==> src/rtl/lzrw1_pkg.sv <==
// Shared types and copy-item decoding for the LZRW1 decompressor.
package lzrw1_pkg;

  typedef enum logic [1:0] {
    IDLE,
    LIT,
    COPY
  } state_t;

  localparam int LEN_W        = 4;
  localparam int OFFSET_W     = 12;
  localparam int MIN_COPY_LEN = 3;
  localparam int MAX_COPY_LEN = 16;

  typedef struct packed {
    logic [LEN_W:0]      len;
    logic [OFFSET_W-1:0] offset;
  } copy_item_t;

  // Copy item layout: {offset[11:8], len-1, offset[7:0]}.
  function automatic copy_item_t decode_copy(input logic [15:0] item);
    copy_item_t d;
    d.len    = {1'b0, item[11:8]} + (LEN_W+1)'(1);
    d.offset = {item[15:12], item[7:0]};
    return d;
  endfunction

endpackage

==> src/rtl/lzrw1_history_buf.sv <==
// Circular output history: single write port, combinational read port, cleared on reset.
module lzrw1_history_buf #(
  parameter  int HISTORY_SIZE = 256,
  localparam int AW           = $clog2(HISTORY_SIZE)
) (
  input  logic          clock,
  input  logic          reset,
  input  logic          i_we,
  input  logic [AW-1:0] i_waddr,
  input  logic [7:0]    i_wdata,
  input  logic [AW-1:0] i_raddr,
  output logic [7:0]    o_rdata
);

  logic [7:0] r_mem [HISTORY_SIZE];

  // NOTE: every entry is cleared on reset because copies that reach unwritten
  // history must read zeros; this forces a flop array rather than a RAM macro.
  always_ff @(posedge clock or negedge reset) begin
    if (!reset) begin
      for (int i = 0; i < HISTORY_SIZE; i++) r_mem[i] <= '0;
    end else if (i_we) begin
      r_mem[i_waddr] <= i_wdata;
    end
  end

  assign o_rdata = r_mem[i_raddr];

endmodule

==> src/rtl/lzrw1_decompressor_top.sv <==
// LZRW1 decompressor: one literal or copy item per handshake, one output byte per cycle.
module lzrw1_decompressor_top
  import lzrw1_pkg::*;
#(
  parameter int HISTORY_SIZE = 256
) (
  input  logic        clock,
  input  logic        reset,
  input  logic [15:0] data_in,
  input  logic        control_word_in,
  input  logic        data_in_valid,
  output logic [7:0]  decompressed_byte,
  output logic        out_valid,
  output logic        decompressor_busy
);

  localparam int AW = $clog2(HISTORY_SIZE);

  state_t           r_state;
  state_t           w_next_state;
  logic [AW-1:0]    r_wp;
  logic [AW-1:0]    r_src;
  logic [LEN_W-1:0] r_cnt;
  logic [7:0]       r_lit;
  logic [7:0]       r_out_byte;
  logic             r_out_valid;

  copy_item_t       w_item;
  logic [LEN_W:0]   w_len_m1;
  logic             w_accept;
  logic             w_emit;
  logic [7:0]       w_rdata;
  logic [7:0]       w_wdata;

  assign w_item   = decode_copy(data_in);
  assign w_len_m1 = w_item.len - (LEN_W+1)'(1);
  assign w_accept = (r_state == IDLE) && data_in_valid;
  assign w_emit   = (r_state == LIT) || (r_state == COPY);
  assign w_wdata  = (r_state == LIT) ? r_lit : w_rdata;

  lzrw1_history_buf #(
    .HISTORY_SIZE(HISTORY_SIZE)
  ) u_hist (
    .clock  (clock),
    .reset  (reset),
    .i_we   (w_emit),
    .i_waddr(r_wp),
    .i_wdata(w_wdata),
    .i_raddr(r_src),
    .o_rdata(w_rdata)
  );

  always_ff @(posedge clock or negedge reset) begin
    if (!reset) r_state <= IDLE;
    else        r_state <= w_next_state;
  end

  // NOTE: the default assignment first means every path assigns w_next_state,
  // so no latch is inferred; combinational blocks use blocking '='.
  always_comb begin
    w_next_state = r_state;
    unique case (r_state)
      IDLE:    if (data_in_valid) w_next_state = control_word_in ? COPY : LIT;
      LIT:     w_next_state = IDLE;
      COPY:    if (r_cnt == '0) w_next_state = IDLE;
      default: w_next_state = IDLE;
    endcase
  end

  // NOTE: sequential state uses non-blocking '<=' so all registers update
  // from the same pre-edge values.
  always_ff @(posedge clock or negedge reset) begin
    if (!reset) begin
      r_wp        <= '0;
      r_src       <= '0;
      r_cnt       <= '0;
      r_lit       <= '0;
      r_out_byte  <= '0;
      r_out_valid <= 1'b0;
    end else begin
      r_out_valid <= w_emit;
      if (w_emit) begin
        r_out_byte <= w_wdata;
        r_wp       <= r_wp + AW'(1);
      end
      if (w_accept) begin
        r_lit <= data_in[7:0];
        r_cnt <= w_len_m1[LEN_W-1:0];
        // Offset bits above the history width are deliberately discarded.
        r_src <= r_wp - w_item.offset[AW-1:0];
      end else if (r_state == COPY) begin
        r_src <= r_src + AW'(1);
        r_cnt <= r_cnt - LEN_W'(1);
      end
    end
  end

  assign decompressed_byte = r_out_byte;
  assign out_valid         = r_out_valid;
  assign decompressor_busy = (r_state != IDLE);

endmodule

==> config.mk <==
export PLATFORM = ihp-sg13g2
export DESIGN_NAME = lzrw1_decompressor_top
export DESIGN_NICKNAME = d
export VERILOG_FILES = /design/src/rtl/lzrw1_pkg.sv /design/src/rtl/lzrw1_history_buf.sv /design/src/rtl/lzrw1_decompressor_top.sv
export SDC_FILE = /design/constraint.sdc
export NUM_CORES = 2
export LEC_CHECK = 0
export BUFFER_PORTS_ARGS = -buffer_cell sg13g2_buf_2
export CAP_MARGIN = 20
export CELL_PAD_IN_SITES_DETAIL_PLACEMENT = 1
export CELL_PAD_IN_SITES_GLOBAL_PLACEMENT = 1
export CORE_AREA = 18 18 814 817
export CTS_CLUSTER_DIAMETER = 80
export CTS_CLUSTER_SIZE = 7
export DETAILED_ROUTE_END_ITERATION = 8
export DIE_AREA = 0 0 832 835
export PLACE_DENSITY_LB_ADDON = 0.08
export SYNTH_ARGS = -nofsm -noshare
export SYNTH_HDL_FRONTEND = slang
export SYNTH_SLANG_ARGS = --single-unit
==> constraint.sdc <==
create_clock -name clock -period 2 [get_ports clock]
set_clock_uncertainty 0.1 [all_clocks]
set_input_delay 0.3 -clock clock [delete_from_list [all_inputs] [get_ports clock]]
set_output_delay 0.3 -clock clock [all_outputs]
set_load 0.02 [all_outputs]
==> summary.md <==
| Metric | Value |
|---|---|
| Grt total ovfl | `0` |
| Hold Crit Start | `decompressed_byte[5]$_DFFE_PN0P_` |
| Post-Layout Cell Count | `12,060` |
| Clock Latency Late Sink | `510 ps` |
| Via count | `78,230` |
| Final wirelength | `597,500 µm` |
| Reg clk slew, reported paths | `20 ps` |
| DR DRC count | `0` |
| Data required, critical path | `2270 ps` |
| Final Critical Period | `2860 ps` |
| Critical path arrival | `3130 ps` |
| Crit Path Max Fanout | `8` |
| Seq cells post-synth | `2,087` |
| Initial antenna violation count | `23` |
| Die Y | `835 µm` |
| RR Endpoint | `u_hist.r_mem[884]$_DFFE_PN0P_` |
| Post-synthesis sequential area ratio | `0.5398` |
| Reg2reg path depth | `18` |
| Pwr per Cell Area | `748.7 nW/µm²` |
| Min-Delay Endpoint | `decompressed_byte[5]$_DFFE_PN0P_` |
| Cell Int Power | `134.1 mW` |
| Global Route Usage Sum | `0.1079` |
| Worst-Margin Slew | `479.0 ps` |
| DRT Pass-1 Iters | `5` |
| Initial core utilization | `0.2986` |
| CTS tree | `built` |
| Unrepaired setup endpoints after global routing | `true` |
| Mapped Avg Cell Area | `22.70 µm²` |
| Worst VDD drop | `24,460 µV` |
| # IOs | `30` |
| Slew HR | `0.8090` |
| Fmax | `349.6 MHz` |
| Nets | `12,010` |
| Post-route ant nets | `0` |
| R2R Setup Slk | `-860 ps` |
| Reg2reg start | `r_src[2]$_DFFE_PN0P_` |
| Max-fanout violation count | `5` |
| Seq pwr share | `0.341` |
| Die boundary width | `832 µm` |
| Final setup margin | `-860.2 ps` |
| Placed inst area | `221,200 µm²` |
| Placed cells | `11,480` |
| HPWL Detailed | `469,100 µm` |
| Final Hold Vio Count | `0` |
| Worst hold stages | `2` |
| Yosys cell types | `40` |
| HP Class | `register to register` |
| Clk buf depth | `4` |
| Global-route wire length before repair | `820,600 µm` |
| Clock network fraction of total power | `0.237` |
| Setup CP Type | `register to register` |
| PortBufs | `25` |
| Largest net degree at the start of global routing | `17` |
| Tapcells | `0` |
| Max-slew violations | `0` |
| Area of the mapped netlist | `189,400 µm²` |
| Cells after Synth | `8,344` |
| Clock Root Buffer | `buf_16` |
| Row count | `211` |
| Status | `complete, but fails checks` |
| Main synth FF type | `dfrbpq_1` |
| Via-to-Cell Ratio | `6.485` |
| DRT iter0 DRCs | `3,744` |
| Synthesis Warnings | `1` |
| Number of global-route vias before repair | `86,130` |
| CP startpoint kind | `register` |
| Overall power | `184.6 mW` |
| H-tree Lvls | `6` |
| Combinational Power Share | `0.422` |
| Final Cycle Share | `1.430` |
| Cell area after layout | `246,500 µm²` |
| CP Capture Type | `register` |
| Violated checks | `fanout limit, setup timing` |
| DR WL/cell | `49.53 µm` |
| Num CTS Buffers | `385` |
| Core area | `634,400 µm²` |
| Area growth, synth to finish | `30.16%` |
| Leak pwr | `25,520 nW` |
| Switching share of power | `0.2732` |
| Filler cell count | `40,810` |
| Final Setup Violations | `2,060` |
| Syn nets | `8,364` |
| P_sw | `50.43 mW` |
| Setup TNS | `-1,475,200 ps` |
| Final hold slack | `180.3 ps` |
| Die Area | `694,700 µm²` |
| Maximum Capacitance Violations | `0` |
| RD Place Congestion | `0.4842` |
| Clock tree sinks | `2,087` |
| Share of layout cells above drive strength 1 | `0.1898` |
==> worst max-delay path by stage <==
| stage | start | end | cells after the start |
|---|---|---|---|
| floorplan | r_src[2]$_DFFE_PN0P_ | decompressed_byte[2]$_DFFE_PN0P_ | 14 |
| global placement | r_src[1]$_DFFE_PN0P_ | u_hist.r_mem[474]$_DFFE_PN0P_ | 15 |
| detailed placement | r_src[1]$_DFFE_PN0P_ | u_hist.r_mem[474]$_DFFE_PN0P_ | 15 |
| CTS | r_src[2]$_DFFE_PN0P_ | u_hist.r_mem[1164]$_DFFE_PN0P_ | 17 |
| global route | r_src[2]$_DFFE_PN0P_ | u_hist.r_mem[1276]$_DFFE_PN0P_ | 19 |
| finish | r_src[2]$_DFFE_PN0P_ | u_hist.r_mem[884]$_DFFE_PN0P_ | 18 |
==> timing repair <==
| item | 4_1_cts | 5_1_grt |
|---|---|---|
| gates cloned | 0 | 0 |
| endpoints found under the hold margin | 21 | 0 |
| endpoints found under the setup margin | 2061 | 2064 |
| hold buffers | 17 | 0 |
| pin swaps | 37 | 208 |
| gates resized for setup | 213 | 281 |
| setup buffers | 35 | 79 |
==> cell usage after synthesis (3+ instances only) <==
cell      count  share of area
nor4_1       16        0.00092
a22oi_1      40         0.0023
xnor2_1      18         0.0014
dfrbpq_1   2087           0.54
mux2_1     1270           0.12
nand3b_1      5        0.00034
or3_1         4        0.00027
nand2b_1    132         0.0063
buf_4       150          0.011
mux4_1      477          0.096
a21oi_1     248          0.012
nor3_1       14        0.00067
nor2_1      502          0.019
o21ai_1     887          0.042
a21o_1       19         0.0013
nor2_2        6        0.00034
and3_1        4        0.00027
nand4_1      21         0.0012
inv_1        23        0.00066
or4_1         9        0.00069
or2_1         7        0.00034
xor2_1        4        0.00031
buf_16       82          0.020
nor2b_1      31         0.0015
buf_1       161         0.0062
nor4_2        3        0.00034
nand2_1    1343          0.051
a221oi_1     51         0.0039
and2_1       27         0.0013
buf_2       243          0.012
buf_8       287          0.036
nand2_2       3        0.00017
nand3_1     159         0.0076
==> routing by layer <==
layer	up-vias	global-route usage	wire, µm	part of all wire
Metal5	-	0	156	0.00026
Metal4	18	0.001075	7614	0.013
Metal3	760	0.1886	285500	0.48
Metal2	38470	0.2465	304200	0.51
Metal1	38980	-	-	-
==> final cells by class <==
type,instances,area [µm²],area share
sequential,2087,102200,0.4148
clock inverter,46,304.8,0.001236
multi-input combinational,5308,71120,0.2885
inverter,26,157.9,0.0006403
clock buffer,404,18040,0.07319
timing repair buffer,4186,54610,0.2215
antenna,6,32.66,0.0001325
==> power groups by stage <==
stage          clock [mW]  combinational [mW]  sequential [mW]
3_3_place_gp            0                64.6             63.3
6_report             43.7                77.8             63.0
5_1_grt              45.6                82.1             63.2
2_1_floorplan           0                40.7             63.0
4_1_cts              43.9                69.6             63.0
3_5_place_dp            0                65.0             63.4
==> sequential cells by signal, indices dropped and copies added, names as in the netlist <==
name / cells
decompressed_byte: 8
r_state: 2
r_wp: 8
r_cnt: 4
r_src: 8
out_valid: 1
u_hist.r_mem: 2048
r_lit: 8
==> stage by stage <==
stage | setup WS [ps] | utilization
floorplan | 0.2971 | -
global placement | -1445 | 0.3486
detailed placement | -1483 | 0.3487
CTS | -936.4 | 0.3818
global route | -1056 | 0.3886
finish | -860.2 | 0.3886
==> critical path: stages (launching register included) <==
cell	delay, ps
dfrbpq_2	220
buf_8	100
buf_16	80
buf_16	80
buf_16	80
mux4_1	240
mux4_1	280
o21ai_1	310
buf_8	170
a22oi_1	70
a221oi_1	190
buf_2	140
a22oi_1	70
buf_4	120
buf_16	90
buf_8	80
buf_16	90
buf_16	80
mux2_1	110
==> cell families after synthesis <==
logic type / after synthesis / share of synthesized area
simple gates: 2293 / 0.09347
flops: 2087 / 0.5398
mux: 1747 / 0.2176
compound gates: 1246 / 0.06192
buf+inv: 949 / 0.08550
xor+xnor: 22 / 0.001686
==> layout by cell type, fill, tap and decap left out, types with 8 or more instances in the layout <==
| cell type | netlist | routed |
|---|---|---|
| dlygate4sd3_1 | 0 | 17 |
| buf_4 | 150 | 485 |
| nand3_1 | 159 | 159 |
| xnor2_1 | 18 | 18 |
| or4_1 | 9 | 9 |
| dfrbpq_1 | 2087 | 2084 |
| nor4_1 | 16 | 12 |
| nor2_2 | 6 | 12 |
| nor2_1 | 502 | 496 |
| a21oi_1 | 248 | 242 |
| and2_1 | 27 | 26 |
| a22oi_1 | 40 | 40 |
| nand4_1 | 21 | 21 |
| buf_1 | 161 | 2365 |
| nor2b_1 | 31 | 28 |
| buf_16 | 82 | 632 |
| o21ai_1 | 887 | 887 |
| buf_8 | 287 | 662 |
| nand2_1 | 1343 | 1339 |
| buf_2 | 243 | 429 |
| inv_4 | 2 | 8 |
| inv_1 | 23 | 49 |
| mux2_1 | 1270 | 1263 |
| nand2b_1 | 132 | 131 |
| inv_2 | 1 | 15 |
| a21o_1 | 19 | 17 |
| a221oi_1 | 51 | 51 |
| nor3_1 | 14 | 13 |
| mux4_1 | 477 | 477 |
No activity file was read; power rests on OpenSTA's default activity.
